## src/rtl/ttc_sequencer.sv

```systemverilog
`default_nettype none
// +----------------------------------------------------------------------------+
// | Module      : ttc_sequencer                                                |
// | Description : TTC command sequencer. Serialises trigger/BCR/ER/MR frames   |
// |               onto a 2-bit symbol stream. Optional PERIODIC_BCR_EN adds an |
// |               orbit counter that issues BCR every ORBIT_LEN cycles.        |
// | Revision    : 1.0 - initial release                                        |
// +----------------------------------------------------------------------------+
module ttc_sequencer #(
  parameter int TRIG_DEPTH = 8,
  parameter int GAP_CYCLES = 1,
  parameter int ORBIT_LEN  = 3564
) (
  input  logic                          clk_40,
  input  logic                          rst_40,
  input  logic                          trigger,
  input  logic                          bc_reset,
  input  logic                          event_reset,
  input  logic                          master_reset,
  input  logic                          clr_overflow,
  output logic [1:0]                    encode_ttc,
  output logic                          fpga_bcr,
  output logic                          busy,
  output logic [$clog2(TRIG_DEPTH):0]   trig_pending,
  output logic                          trig_overflow
);

  localparam int              c_cw       = $clog2(TRIG_DEPTH) + 1;
  localparam logic [c_cw-1:0] c_depth    = c_cw'(TRIG_DEPTH);
  localparam logic [c_cw-1:0] c_cnt_one  = c_cw'(1);
  localparam logic            c_has_gap  = (GAP_CYCLES > 0);
  localparam logic [2:0]      c_gap_last = (GAP_CYCLES > 0) ? 3'(GAP_CYCLES - 1) : 3'd0;

  localparam logic [1:0] c_st_idle = 2'd0;
  localparam logic [1:0] c_st_send = 2'd1;
  localparam logic [1:0] c_st_gap  = 2'd2;

  localparam logic [1:0] c_fr_trg = 2'd0;
  localparam logic [1:0] c_fr_bcr = 2'd1;
  localparam logic [1:0] c_fr_er  = 2'd2;
  localparam logic [1:0] c_fr_mr  = 2'd3;

  // Request bit order: [0] trigger, [1] bc_reset, [2] event_reset, [3] master_reset
  logic [3:0]      r_req_q;
  logic [3:0]      r_req_d;
  logic [3:0]      w_pulse;
  logic            r_boot;
  logic            r_bcr_flag;
  logic            r_er_flag;
  logic            r_mr_flag;
  logic [c_cw-1:0] r_trig_cnt;
  logic            r_overflow;
  logic [1:0]      r_state;
  logic [1:0]      w_state_nx;
  logic [1:0]      r_frame;
  logic [2:0]      r_cnt;
  logic [1:0]      w_sel;
  logic            w_orbit_req;
  logic            w_bcr_pend;
  logic            w_any;
  logic            w_send_last;
  logic            w_gap_last;
  logic            w_launch;
  logic            w_trg_in;
  logic            w_trg_out;
  logic            w_drop;

  assign w_pulse = r_req_q & ~r_req_d;

  always_ff @(posedge clk_40 or posedge rst_40) begin
    if (rst_40) begin
      r_req_q <= 4'd0;
      r_req_d <= 4'd0;
      r_boot  <= 1'b1;
    end else begin
      r_req_q <= {master_reset, event_reset, bc_reset, trigger};
      r_req_d <= r_req_q;
      r_boot  <= 1'b0;
    end
  end

`ifdef PERIODIC_BCR_EN
  localparam int             c_ow         = (ORBIT_LEN > 2) ? $clog2(ORBIT_LEN) : 1;
  localparam logic [c_ow-1:0] c_orbit_last = c_ow'(ORBIT_LEN - 1);

  logic [c_ow-1:0] r_orbit;

  assign w_orbit_req = (r_orbit == c_orbit_last);

  // Sending any BCR realigns the orbit so the next periodic BCR is ORBIT_LEN later
  always_ff @(posedge clk_40 or posedge rst_40) begin
    if (rst_40) begin
      r_orbit <= '0;
    end else if ((w_launch && (w_sel == c_fr_bcr)) || w_orbit_req) begin
      r_orbit <= '0;
    end else begin
      r_orbit <= r_orbit + c_ow'(1);
    end
  end
`else
  // ORBIT_LEN has no effect without the orbit counter
  assign w_orbit_req = (ORBIT_LEN < 0);
`endif

  assign w_bcr_pend  = r_bcr_flag | w_orbit_req;
  assign w_any       = w_bcr_pend | r_mr_flag | r_er_flag | (r_trig_cnt != '0);
  assign w_send_last = (r_state == c_st_send) && (r_cnt == 3'd2);
  assign w_gap_last  = (r_state == c_st_gap) && (r_cnt == c_gap_last);
  // A new frame may start from IDLE, straight after the final gap symbol, or
  // straight after the third symbol when there is no gap
  assign w_launch    = w_any & ((r_state == c_st_idle) | w_gap_last |
                                (w_send_last & ~c_has_gap));

  always_comb begin
    w_sel = c_fr_trg;
    if (w_bcr_pend) begin
      w_sel = c_fr_bcr;
    end else if (r_mr_flag) begin
      w_sel = c_fr_mr;
    end else if (r_er_flag) begin
      w_sel = c_fr_er;
    end
  end

  assign w_trg_in  = w_pulse[0];
  assign w_trg_out = w_launch && (w_sel == c_fr_trg);
  assign w_drop    = w_trg_in && !w_trg_out && (r_trig_cnt == c_depth);

  always_ff @(posedge clk_40 or posedge rst_40) begin
    if (rst_40) begin
      r_bcr_flag <= 1'b0;
      r_er_flag  <= 1'b0;
      r_mr_flag  <= 1'b0;
      r_trig_cnt <= '0;
      r_overflow <= 1'b0;
    end else begin
      r_bcr_flag <= (r_bcr_flag | w_pulse[1] | r_boot | w_orbit_req) &
                    ~(w_launch && (w_sel == c_fr_bcr));
      r_er_flag  <= (r_er_flag | w_pulse[2] | r_boot) &
                    ~(w_launch && (w_sel == c_fr_er));
      r_mr_flag  <= (r_mr_flag | w_pulse[3]) &
                    ~(w_launch && (w_sel == c_fr_mr));
      if (w_trg_in && !w_trg_out && (r_trig_cnt != c_depth)) begin
        r_trig_cnt <= r_trig_cnt + c_cnt_one;
      end else if (!w_trg_in && w_trg_out) begin
        r_trig_cnt <= r_trig_cnt - c_cnt_one;
      end
      if (w_drop) begin
        r_overflow <= 1'b1;
      end else if (clr_overflow) begin
        r_overflow <= 1'b0;
      end
    end
  end

  always_ff @(posedge clk_40 or posedge rst_40) begin
    if (rst_40) begin
      r_state <= c_st_idle;
    end else begin
      r_state <= w_state_nx;
    end
  end

  always_comb begin
    w_state_nx = r_state;
    case (r_state)
      c_st_idle: if (w_any) w_state_nx = c_st_send;
      c_st_send: begin
        if (w_send_last) begin
          if (c_has_gap) w_state_nx = c_st_gap;
          else           w_state_nx = w_any ? c_st_send : c_st_idle;
        end
      end
      c_st_gap:  if (w_gap_last) w_state_nx = w_any ? c_st_send : c_st_idle;
      default:   w_state_nx = c_st_idle;
    endcase
  end

  always_ff @(posedge clk_40 or posedge rst_40) begin
    if (rst_40) begin
      r_cnt   <= 3'd0;
      r_frame <= c_fr_trg;
    end else begin
      if (w_launch) begin
        r_cnt   <= 3'd0;
        r_frame <= w_sel;
      end else if (r_state == c_st_send) begin
        r_cnt <= w_send_last ? 3'd0 : r_cnt + 3'd1;
      end else if (r_state == c_st_gap) begin
        r_cnt <= r_cnt + 3'd1;
      end else begin
        r_cnt <= 3'd0;
      end
    end
  end

  always_comb begin
    encode_ttc = 2'b00;
    fpga_bcr   = 1'b0;
    busy       = (r_state != c_st_idle);
    if (r_state == c_st_send) begin
      case (r_frame)
        c_fr_trg: encode_ttc = (r_cnt == 3'd0) ? 2'b11 : 2'b00;
        c_fr_bcr: encode_ttc = (r_cnt != 3'd2) ? 2'b11 : 2'b00;
        c_fr_er:  encode_ttc = 2'b11;
        default:  encode_ttc = (r_cnt != 3'd1) ? 2'b11 : 2'b00;
      endcase
      fpga_bcr = (r_frame == c_fr_bcr) && (r_cnt == 3'd0);
    end
  end

  assign trig_pending  = r_trig_cnt;
  assign trig_overflow = r_overflow;

endmodule
`default_nettype wire

```

## config.mk

```make
export PLATFORM = asap7
export DESIGN_NAME = ttc_sequencer
export DESIGN_NICKNAME = d
export VERILOG_FILES = /design/src/rtl/ttc_sequencer.sv
export SDC_FILE = /design/constraint.sdc
export NUM_CORES = 1
export LEC_CHECK = 0
export BUFFER_PORTS_ARGS = -buffer_cell BUFx2_ASAP7_75t_R
export CORE_ASPECT_RATIO = 0.7
export CORE_UTILIZATION = 43
export CORNER = BC
export CTS_CLUSTER_DIAMETER = 8
export CTS_CLUSTER_SIZE = 14
export DETAILED_ROUTE_END_ITERATION = 10
export GPL_TIMING_DRIVEN = 0
export PLACE_DENSITY = 0.66
export RECOVER_POWER = 100
export SYNTH_ARGS = -nofsm -noshare
export SYNTH_HDL_FRONTEND = slang
export SYNTH_SLANG_ARGS = --single-unit
```

## constraint.sdc

```tcl
# times in ps, capacitances in fF
create_clock -name clk_40 -period 200 [get_ports clk_40]
set_clock_uncertainty 5 [all_clocks]
set_input_delay 20 -clock clk_40 [delete_from_list [all_inputs] [get_ports clk_40]]
set_output_delay 20 -clock clk_40 [all_outputs]
set_load 5 [all_outputs]
```

## Yosys cells after proc, flatten, opt, wreduce, memory -nomap -nowiden

Index checks and enable logic that the tools add are counted.

| cells by class | value |
|---|---|
| $add $sub $neg | 3 |
| equality and inequality tests | 15 |
| mux-type cells | 22 |
| bitwise gates (word level) | 18 |
| reductions and logical operators | 22 |

Operators by type and width:

| kind | count |
|---|---|
| 2-bit two-way mux | 10 |
| 3-bit two-way mux | 4 |
| 2-bit case mux with 3 select lines | 2 |
| 1-bit logical AND | 11 |
| 1-bit OR | 9 |
| 2-bit == test (second input constant) | 4 |
| 4-bit two-way mux | 2 |
| 2-bit by 1-bit == test with 1-bit output (second input constant) | 3 |
| 2-bit logical NOT | 3 |
| 2-bit != test (second input constant) | 3 |
| 2-bit nonzero test | 3 |
| 4-bit by 1-bit adder with 4-bit output (second input constant) | 1 |
| 1-bit bitwise AND | 4 |
| 4-bit bitwise AND | 1 |
| 4-bit == test (second input constant) | 1 |
| 1-bit two-way mux | 4 |
| 4-bit != test (second input constant) | 1 |
| 4-bit NOT | 1 |
| 4-bit nonzero test | 1 |
| 4-bit by 1-bit subtractor with 4-bit output (second input constant) | 1 |
| 3-bit by 1-bit adder with 3-bit output (second input constant) | 1 |
| 3-bit by 2-bit == test with 1-bit output (second input constant) | 1 |
| 3-bit logical NOT | 1 |
| 3-bit by 1-bit != test with 1-bit output (second input constant) | 1 |
| 4 further kinds | 7 |

| storage, ports and cells | value |
|---|---|
| register bits | 24 |
| input port bits | 7 |
| output and inout port bits | 9 |
| logic and storage cells | 91 |

## Depth between registers and ports, before layout

Gate-level depths: netlist of run 1.

| depth | value |
|---|---|
| depth after elaboration | 9 |
| mapped depth | 7 |
| mapped depth without buffers | 5 |

## Worst setup path before layout of run 1

No wires, ideal clock.

| path | value |
|---|---|
| path kind | register to register |
| start | register r_cnt[1] |
| end | register r_trig_cnt[3] (netlist: trig_pending[3]) |
| setup time | 15.4 ps |
| data arrival time | 171.8 ps |
| data required time | 179.6 ps |
| setup slack | 7.8 ps |
| stages on the path, launching flop included | 8 |
| path buffers | 2 |
| clock period less this slack | 192.2 ps |
| cells stage by stage | DFFASRHQNx1 > BUFx6f > AND4x2 > OA21x2 > BUFx6f > AND5x2 > AO21x2 > XNOR2x1 |

| between the ends | value |
|---|---|
| cells in the longest elaborated chain, start to end | 9 |
| elaborated cells on any way between the ends | 11 |
| classes of those cells | 1 x mux; 2 x bitwise; 8 x reduce/logical |

Ends and longest elaborated chain:

| what | RTL line | source |
|---|---|---|
| start, declared | 56 | `logic [2:0] r_cnt;` |
| start signal, assigned | 188 | `r_cnt <= w_send_last ? 3'd0 : r_cnt + 3'd1;` |
| start signal, assigned | 190 | `r_cnt <= r_cnt + 3'd1;` |
| 3-bit logical NOT (*) | 108 | `assign w_gap_last = (r_state == c_st_gap) && (r_cnt == c_gap_last);` |
| 1-bit logical AND (*) | 108 |  |
| 1-bit OR (*) | 111 | `assign w_launch = w_any & ((r_state == c_st_idle) \| w_gap_last \|` |
| 1-bit bitwise AND (*) | 111 |  |
| 1-bit logical AND (*) | 126 | `assign w_trg_out = w_launch && (w_sel == c_fr_trg);` |
| 1-bit logical NOT | 143 | `if (w_trg_in && !w_trg_out && (r_trig_cnt != c_depth)) begin` |
| 1-bit logical AND (2 in a row) | 143 |  |
| 4-bit two-way mux or 2-bit nonzero test (tied branches) | -- |  |
| end signal, assigned | 144 | `r_trig_cnt <= r_trig_cnt + c_cnt_one;` |
| end signal, assigned | 146 | `r_trig_cnt <= r_trig_cnt - c_cnt_one;` |
| end, declared | 51 | `logic [c_cw-1:0] r_trig_cnt;` |

Mark *: on every way between the ends. The rest lies on a longest branch, timed or not.
A chain may end at the register's enable or synchronous reset.

## Worst setup path after layout of run 1

| path | value |
|---|---|
| start | register r_cnt[2] |
| end | output port encode_ttc[1] |

| between the ends | value |
|---|---|
| cells in the longest elaborated chain, start to end | 4 |
| elaborated cells on any way between the ends | 8 |
| classes of those cells | 2 x eq/ne; 5 x mux; 1 x reduce/logical |

Ends and longest elaborated chain:

| what | RTL line | source |
|---|---|---|
| 3-bit by 1-bit != test with 1-bit output, or another cell as far along | 206 | `default: encode_ttc = (r_cnt != 3'd1) ? 2'b11 : 2'b00;` |
| 2-bit two-way mux, on equally long branches | 206, 203, 204 |  |
| 2-bit case mux with 3 select lines (*) | 202 | `case (r_frame)` |
| 2-bit two-way mux (*) | 201 | `if (r_state == c_st_send) begin` |
| end, declared | 21 | `output logic [1:0] encode_ttc,` |

Marked as above.

==> metrics, run 1 <==
Pre-antenna DRT Iters=3; Hold Vio Cnt, Final=0; layout cell share with drive strength beyond 1=37.29%; Global Route Usage Sum=~5.3%; Peak Freq=4563 MHz; Post-Syn Area per Cell=0.1486 um^2; CTS Sinks=24; yosys warns=1; crit-path max FO=7; footprint of the multi-input gates=6.721 um^2; final setup fails=7; Least-Margin Pin Slew=147.8 ps; HP Class=in -> reg; initial cell density of the core=between 40% and 50%; failing checks=setup timing; wire per inst=about 1.3 um; Fill cells=~210; Diodes inserted=0; WS Path Type=reg -> out; Slew Limit Fails=0; Syn Std Cell Area=~18 um^2; register bit total from synthesis=24; dpl ws=3.466 ps; DR vias/cell=5.595; Worst Setup End Kind=primary output; IO Port Bufs=15; detailed-route via count=1203; H-tree depth=1; Crit path arrival time=194 ps; first-pass GRT wire length=470 um; Mapped Cells=119; sequential-to-total area share from yosys stat=51.44%; largest net degree at the start of global routing=25; vias in the first global route=around 1100; worst-skew pair later-pin latency=36 ps; worst hold start=clr_overflow; Synth cell types=28; P_leak=11.43 nW; Die Wd=9.665 um; DP Cell Count=~200; RSZ-0062 raised after global routing=yes; Final HPWL DP=roughly 200 um; Worst Path Required=175 ps; num rows=19; R2R Path End=trig_pending[2]; core region area=39.06 um^2; I/O pin count=16; maxcap violations=0; TritonCTS buffer count=3; maximum VDD drop=9.670 mV; Final Non-Filler Cells=215; ANT nets after route=0; worst-case hold path end point=trig_overflow; CTS root buf=BUFx2; First DRT Iteration DRCs=25; Period minus WS final=~220 ps; clock transition at the registers of the reported paths=29 ps; Nets=roughly 190; sequential standard cell area=9.098 um^2; Worst Reg2Reg Path Length in Cells=8; DRT Wirelength=about 270 um; CTS Buffer Depth=2; status=finished with violations; most common cell after layout, fill and taps aside=BUFx2; most frequent cells in the layout=BUFx2, INVx1, DFFASRHQNx1, TIEHIx1; R2R Setup Slk=-18 ps; Top FF cell, synth=DFFASRHQNx1; period utilisation layout=109.6%; fraction of registers with async set/reset=100.0%; gp weighted congestion=0.4995; CTS tree=built; CP Launch Type=register; area growth from synthesis to layout=28.77%; hold depth=4; total congestion overflow=0; relative slew slack=between 50% and 60%; die area=71.19 um^2; Cell Pwr Density=39210 nW/um^2; Reg-to-Reg Start=r_cnt[1]; Die Y=7.366 um; Final Worst Setup Slack=-19.17 ps; DRC Markers=0
==> worst max path at each step <==
| stage | cells past startpoint | startpoint | end |
|---|---|---|---|
| after floorplan | 7 | r_cnt[1] | trig_pending[3] |
| after global placement | 7 | r_cnt[1] | trig_pending[3] |
| after detailed placement | 7 | r_cnt[1] | trig_pending[3] |
| after CTS | 6 | r_cnt[0] | encode_ttc[1] |
| after global routing | 7 | r_cnt[1] | encode_ttc[1] |
| final | 7 | r_cnt[2] | encode_ttc[1] |
==> what timing repair did <==
| action | CTS | global route |
|---|---|---|
| cloned | 0 | 0 |
| setup buffers | 3 | 1 |
| endpoints found under the setup margin | 3 | 8 |
| gates resized for setup | 11 | 1 |
| hold buffers | 13 | 0 |
| hold endpoints to repair | 5 | 0 |
| pin swaps | 2 | 0 |
==> metrics by stage <==
| stage | hold WS [ps] | total power [mW] | util, % | TNS, ps | area (um^2) |
|---|---|---|---|---|---|
| global placement | 16.07 | 0.7495 | 53.49 | 0 | 20.89 |
| CTS | 1.243 | 0.8949 | 58.23 | -96.37 | 22.74 |
| global route | 0.1973 | 0.9229 | 58.31 | -138.6 | 22.77 |
| finish | 1.310 | 0.8929 | 58.31 | -104.7 | 22.77 |
| detailed placement | 16.11 | 0.7562 | 53.49 | 0 | 20.89 |
| floorplan | 5.028 | 0.6793 | - | 0 | 18.69 |
==> area by class of cell <==
type,count,area share (%)
Buffer,6,3.265
Clock buffer,4,1.729
Inverter,25,4.994
Multi-Input combinational cell,61,29.51
Sequential cell,24,39.95
Tap cell,38,4.866
Tie cell,25,4.802
Timing Repair Buffer,32,10.88
==> cells in the mapped netlist (all sizes together), types with 3 or more instances <==
cell type	count	area share (%)
INV	25	6.2
NOR2	5	2.5
DFFASRHQN	24	51
AND4	5	3.1
AND3	6	3.0
XNOR2	4	3.8
OA211	7	4.6
AOI21	4	2.6
AO21	6	3.1
AND2	3	1.5
OA21	4	2.3
NAND2	7	3.5
BUF	7	4.0
==> critical path, stage by stage (launching register included) <==
cell,delay [ps]
DFFASRHQNx1,46
BUFx6f,17
NAND2x1,13
AND3x1,20
INVx1,6
OA211x2,26
BUFx3,14
BUFx6f,13
==> per-layer routing <==
| layer | global-route usage, % | vias to the layer above | wire length [um] |
|---|---|---|---|
| M6 | 0 | 0 | 0 |
| M7 | 0 | - | 0 |
| M3 | 10.69 | 45 | 133 |
| M2 | 11.49 | 678 | 109 |
| M4 | 2.323 | 9 | 21 |
| M1 | - | 471 | - |
| M5 | 1.416 | 0 | 8 |
==> power by group <==
group / leakage [nW] / switching, mW / internal [mW]
Sequential: 2.82 / 0.0611 / 0.234
Combinational: 8.33 / 0.254 / 0.248
Clock: 0.283 / 0.0531 / 0.0431
Total: 11.4 / 0.368 / 0.525
==> registers in the layout, indices dropped and copies added (netlist names) <==
| signal | flops |
|---|---|
| r_req_d | 4 |
| r_req_q | 4 |
| trig_pending | 4 |
| r_cnt | 3 |
| r_frame | 2 |
| r_state | 2 |
| r_bcr_flag | 1 |
| r_boot | 1 |
| r_er_flag | 1 |
| r_mr_flag | 1 |
| trig_overflow | 1 |
==> cell families (layout without fill, tap and decap cells) <==
family,count (synthesis),in the layout,synth area share [%]
buf+inv,32,67,10.14
flops,24,24,51.44
xor+xnor,5,5,4.699
compound gates,26,26,16.24
other cells,2,25,0.4946
simple gates,30,30,16.98
No activity file was read; power rests on OpenSTA's default activity.
==> inputs of run 2 (changes only) <==
ABC_AREA = 1   (was default)
SLEW_MARGIN = 20   (was default)
==> run 2 against run 1 <==
The flow still finishes with violations (setup timing); setup slack got worse by 4.7 ps; via count is 10% higher; non-clock buffer count is 19 higher; sequential cell count is the same; first-iteration DRC count down 32%; final area is 14% higher; count of clock-buffer cells in the layout shrank 1; largest power group unchanged; highest routed layer unchanged.
==> metrics, run 2 <==
Slew Limit Fails=0 (unchanged); crit-path max FO=5 (-2); Cell Pwr Density=39980 nW/um^2 (+2.0%); area growth from synthesis to layout=40.13%; total power=1.038 mW (+16%); Period minus WS final=223.8 ps (+4.675 ps); Reg-to-Reg Start=r_cnt[0]; relative slew slack=53.20% (-0.60 points); DRT Wirelength=325 um (+19%); CTS root buf=BUFx2; maxcap violations=0 (unchanged); Mapped Cells=126 (+5.9%); sequential-to-total area share from yosys stat=49.10% (-2.3 points); maximum VDD drop=10.14 mV (+4.9%); largest net degree at the start of global routing=25 (unchanged); Post-Syn Area per Cell=0.1471 um^2 (-1.0%); Top FF cell, synth=DFFASRHQNx1; yosys warns=1 (unchanged); Nets=217 (+17%); Syn Std Cell Area=18.53 um^2 (+4.8%); die area=73.77 um^2 (+3.6%); IO Port Bufs=15 (unchanged); final core occ=61.84% (+3.5 points); Worst Setup End Kind=register; Worst Setup EP=trig_pending[1]; CTS Buffer Depth=2 (unchanged); ANT nets after route=0 (unchanged); CP startpoint=r_cnt[0]; Global Route Usage Sum=5.487% (+0.19 points); WS Path Type=reg -> reg; First DRT Iteration DRCs=17 (-32%); status=finished with violations; CP Launch Type=register; fraction of registers with async set/reset=100.0% (unchanged); detailed-route via count=1326 (+10%); initial cell density of the core=44.13% (-1.1 points); Synth top area share=49.10% (-2.3 points); Die Y=7.492 um (+1.7%); worst-skew pair later-pin latency=37 ps (about the same); most frequent cells after synthesis=INVx1, DFFASRHQNx1, NAND2x1; Synth area leader=DFFASRHQNx1; period utilisation layout=111.9% (+2.3 points); most common cell after layout, fill and taps aside=BUFx2; Final HPWL DP=218.7 um (+12%); Pre-antenna DRT Iters=2 (-1); Crit path arrival time=243 ps (+49 ps); failing checks=setup timing; Hold Vio Cnt, Final=0 (unchanged); final setup fails=6 (-1); gp weighted congestion=0.5092 (+1.9%); RSZ-0062 raised after global routing=yes; Synth area leaders=DFFASRHQNx1, INVx1, OAI21x1; R2R Path End=trig_pending[1]; num rows=20 (+1); P_leak=13.58 nW (+19%); TritonCTS buffer count=3 (unchanged); clock transition at the registers of the reported paths=32 ps (+3 ps); Worst Path Required=219 ps (+44 ps); most frequent cells in the layout=BUFx2, INVx1, DFFASRHQNx1, TIEHIx1, BUFx3; Peak Freq=4467 MHz (-2.1%); total congestion overflow=0 (unchanged); HP Class=in -> reg; CTS Sinks=24 (unchanged); Synth cell types=29 (+3.6%); DR vias/cell=5.325 (-4.8%); Worst Reg2Reg Path Length in Cells=11 (+3); vias in the first global route=1279 (+15%); DRC Markers=0 (unchanged); Least-Margin Pin Slew=149.8 ps (+1.934 ps); Diodes inserted=0 (unchanged); CTS tree=built; core region area=41.99 um^2 (+7.5%); first-pass GRT wire length=535 um (+14%); I/O pin count=16 (unchanged); R2R Setup Slk=-24 ps (-6 ps); wire per inst=1.305 um (+3.2%); register bit total from synthesis=24 (unchanged); layout cell share with drive strength beyond 1=44.02% (+6.7 points); Fill cells=228 (+9.6%); cell with the most instances after synthesis=INVx1; Final Worst Setup Slack=-23.84 ps (-4.675 ps); Die Wd=9.846 um (+1.9%); H-tree depth=1 (unchanged)
==> run 2: kinds of logic after synthesis <==
logic type,after synthesis,share of synthesized area [%]
other cells,2,0.4721
compound gates,28,17.15
xor+xnor,5,4.406
flops,24,49.10
buf+inv,29,7.160
simple gates,38,21.72
==> run 2: where the power goes <==
part           switching (mW)  total, mW  internal (mW)
Clock                  0.0589     0.0825         0.0236
Combinational           0.354      0.680          0.327
Sequential             0.0442      0.276          0.231
Total                   0.457       1.04          0.582
==> run 2: what timing repair did <==
action                                  in CTS  in global routing
gates resized for setup                     10                  5
hold buffers                                14                  0
hold endpoints to repair                     5                  0
pin swaps                                   13                  5
setup buffers                               19                  8
cloned                                       0                  0
endpoints found under the setup margin       7                  7
==> run 2: worst min-delay path by stage <==
stage          slack [ps]       endpoint         start  cells past startpoint
3_5_place_dp           16     r_req_q[1]      bc_reset                      1
5_1_grt               0.7  trig_overflow  clr_overflow                      4
6_report                3  trig_overflow  clr_overflow                      4
2_1_floorplan           5     r_req_q[0]       trigger                      0
3_3_place_gp           16     r_req_q[0]       trigger                      1
4_1_cts                 2  trig_overflow  clr_overflow                      4
==> run 2: worst max-delay path: stages, from the launching register on <==
cell,delay [ps]
DFFASRHQNx1,50
BUFx3,20
NAND3x2,8
AOI21x1,15
NAND2x2,8
OAI21x1,22
NOR2x2,15
BUFx3,16
INVx2,5
AND2x4,15
AO21x1,12
OA21x2,16
==> run 2: area by class of cell <==
cell class | instances | area [um^2] | share of cell area (%)
repair buffers | 56 | 4.680 | 18.02
plain buffers | 1 | 0.08748 | 0.3369
multi-input cells | 71 | 8.267 | 31.84
clock buffers | 3 | 0.2187 | 0.8422
inverters | 28 | 1.283 | 4.941
well taps | 40 | 1.166 | 4.492
tie cells | 25 | 1.094 | 4.211
flip-flops and latches | 24 | 9.098 | 35.04
clock inverters | 1 | 0.07290 | 0.2807
==> run 2: per-layer routing <==
layer	vias up	GRT usage [%]	part of all wire [%]	wire, um
M7	-	0	0	0
M6	0	0	0	0
M5	0	0.6344	1.5	5
M4	9	2.304	5.8	19
M3	39	11.79	52	169
M2	741	11.86	40	131
M1	537	-	-	-
==> run 2: metrics by stage <==
step	setup WS, ps	area, um^2	hold WS [ps]	TNS [ps]	cells
global placement	-36.23	21.80	16.08	-131.7	204
finish	-23.84	25.97	2.972	-117.4	249
CTS	-23.20	25.08	2.067	-107.6	241
floorplan	-26.12	19.54	5.028	-84.20	149
detailed placement	-37.99	21.80	16.11	-141.9	204
global route	-27.67	25.97	0.6855	-148.4	249
==> inputs of run 3 (changes only) <==
CTS_CLUSTER_DIAMETER = 40   (was 8)
GPL_TIMING_DRIVEN = 1   (was 0)
RECOVER_POWER = 25   (was 100)
==> run 3 against run 2 <==
The run still ends with setup timing unresolved; sequential power is essentially flat; core utilization grew 1.1 points; die area is the same; final area up 1.8%; critical path depth shrank 1; fmax is 3.8% higher; hold slack worse by 2.1 ps; combinational power grew 0.7%; setup slack gained 8.3 ps; largest power group unchanged.
==> metrics, run 3 (synthesis gave the netlist of run 2 again) <==
WS Path Type=reg -> reg; P_leak=14.09 nW (+3.8%); crit-path cells=BUFx3, NAND3x2, AOI21x1, NAND2x2, OAI21x1, NOR2x2, XOR2x2, OAI21x1, OAI21x1, XOR2x1; Pre-antenna DRT Iters=4 (+2); crit-path max FO=3 (-2); CTS Buffer Depth=2 (unchanged); CTS root buf=BUFx2; CP Launch Type=register; core region area=41.99 um^2 (unchanged); Final HPWL DP=246.9 um (+13%); Nets=224 (+3.2%); Global Route Usage Sum=5.786% (+0.30 points); IO Port Bufs=15 (unchanged); I/O pin count=16 (unchanged); most frequent cells in the layout=BUFx3, BUFx2, INVx1; R2R Setup Slk=-16 ps (+8 ps); most common cell after layout, fill and taps aside=BUFx3; Diodes inserted=0 (unchanged); wl on M2=128 um (-2.3%); layout cell share with drive strength beyond 1=43.98% (about the same); clock transition at the registers of the reported paths=31 ps (-2 ps); vias in the first global route=1278 (-0.078%); Reg-to-Reg Start=r_cnt[1]; first-pass GRT wire length=556 um (+3.9%); First DRT Iteration DRCs=25 (+8); Period minus WS final=215.6 ps (-8.282 ps); final setup fails=6 (unchanged); wire per inst=1.250 um (-4.2%); CTS Sinks=24 (unchanged); WP depth=10 (-1); Worst Reg2Reg Path Length in Cells=10 (-1); CP delay by family, top=compound AO/OA/AOI/OAI gates; M3 routed WL=163 um (-3.6%); Slew Limit Fails=0 (unchanged); CP startpoint=r_cnt[1]; Cell Pwr Density=39270 nW/um^2 (-1.8%); DR vias/cell=5.301 (-0.46%); critical path's most frequent cell=OAI21x1; CP peak stage delay=48 ps (-3 ps); gp weighted congestion=0.5468 (+7.4%); top sig layer=M5; Die Wd=9.846 um (unchanged); total congestion overflow=0 (unchanged); initial cell density of the core=44.13% (unchanged); M4 wire len=22 um (+16%); relative slew slack=75.56% (+22 points); Least-Margin Pin Slew=78.21 ps (-71.54 ps); detailed-route via count=1357 (+2.3%); Hold Vio Cnt, Final=0 (unchanged); DP Cell Count=230 (+13%); HP Class=in -> async; Worst Setup End Kind=register; failing checks=setup timing; TritonCTS buffer count=3 (unchanged); Worst Path Required=221 ps (+2 ps); period utilisation layout=107.8% (-4.1 points); Crit path arrival time=237 ps (-6 ps); die area=73.77 um^2 (unchanged); status=finished with violations; RSZ-0062 raised after global routing=yes; Final Worst Setup Slack=-15.56 ps (+8.282 ps); DRT Wirelength=320 um (-1.5%); H-tree depth=1 (unchanged); Peak Freq=4639 MHz (+3.8%); CTS tree=built; Die Y=7.492 um (unchanged); largest net degree at the start of global routing=15 (-40%); DRC Markers=0 (unchanged); num rows=20 (unchanged); slowest cell on the critical path=DFFASRHQNx1; maxcap violations=0 (unchanged); maximum VDD drop=9.566 mV (-5.7%); ANT nets after route=0 (unchanged); worst-skew pair later-pin latency=37 ps (about the same); Final Non-Filler Cells=256 (+2.8%); final setup TNS=-73.23 ps (+44.14 ps); WP buf/inv=1 (-2); area growth from synthesis to layout=42.64%
==> run 3: cell types whose count changed in the layout (fill, tap and decap cells not counted) <==
cell	delta
AND2x2	+1
AND2x4	-1
BUFx2	-4
BUFx3	+11
INVx1	+2
INVx2	-2
NAND2x1	+1
NAND2x2	-1
NOR2x1	+1
NOR2x2	-1
==> run 3: final timing paths <==
check	endpoint
min in group clk_40	trig_overflow
max reg2reg	trig_pending[3]
min	r_req_d[3]
min reg2reg	r_req_d[3]
max in group asynchronous	r_frame[1]
max	trig_pending[3]
==> run 3: power by group <==
part           leakage, nW  switching (mW)  internal, mW
Clock                0.179          0.0559        0.0235
Sequential            2.81          0.0425         0.231
Combinational         11.1           0.350         0.335
Total                 14.1           0.448         0.590
==> run 3: per-layer routing <==
layer  GRT usage [%]  up-vias
M7                 0        -
M6                 0        0
M5            0.8074        0
M4             2.359       13
M3             12.00       53
M2             12.95      740
M1                 -      551
==> run 3: layout make-up <==
| type | instances | area [um^2] |
|---|---|---|
| Tap cell | 40 | 1.166 |
| Multi-Input combinational cell | 71 | 8.092 |
| Tie cell | 25 | 1.094 |
| Fill cell | 226 | 15.56 |
| Clock buffer | 3 | 0.2187 |
| Clock inverter | 1 | 0.07290 |
| Inverter | 28 | 1.254 |
| Timing Repair Buffer | 64 | 5.438 |
| Sequential cell | 24 | 9.098 |
==> run 3: through the flow <==
stage / worst slack (ps) / instance area [um^2] / power, mW / hold slack, ps / util, %
after global routing: -23.28 / 26.43 / 1.074 / 2.008 / 62.95
after floorplan: -26.12 / 19.54 / 0.7113 / 5.028 / -
after global placement: -13.40 / 24.14 / 0.8904 / 16.09 / 57.50
after CTS: -17.91 / 26.19 / 1.017 / 1.508 / 62.36
final: -15.56 / 26.43 / 1.038 / 0.8576 / 62.95
after detailed placement: -15.62 / 24.14 / 0.8975 / 16.10 / 57.50
==> run 3: timing repair <==
action,4_1_cts,5_1_grt
endpoints found under the setup margin,7,7
setup buffers,6,1
pin swaps,10,6
hold buffers,15,0
gates resized for setup,4,5
hold endpoints to repair,16,0
==> run 3: worst min-delay path, cell delays in order <==
cell and delay, ps:
BUFx2 11, BUFx2 12, INVx1 30
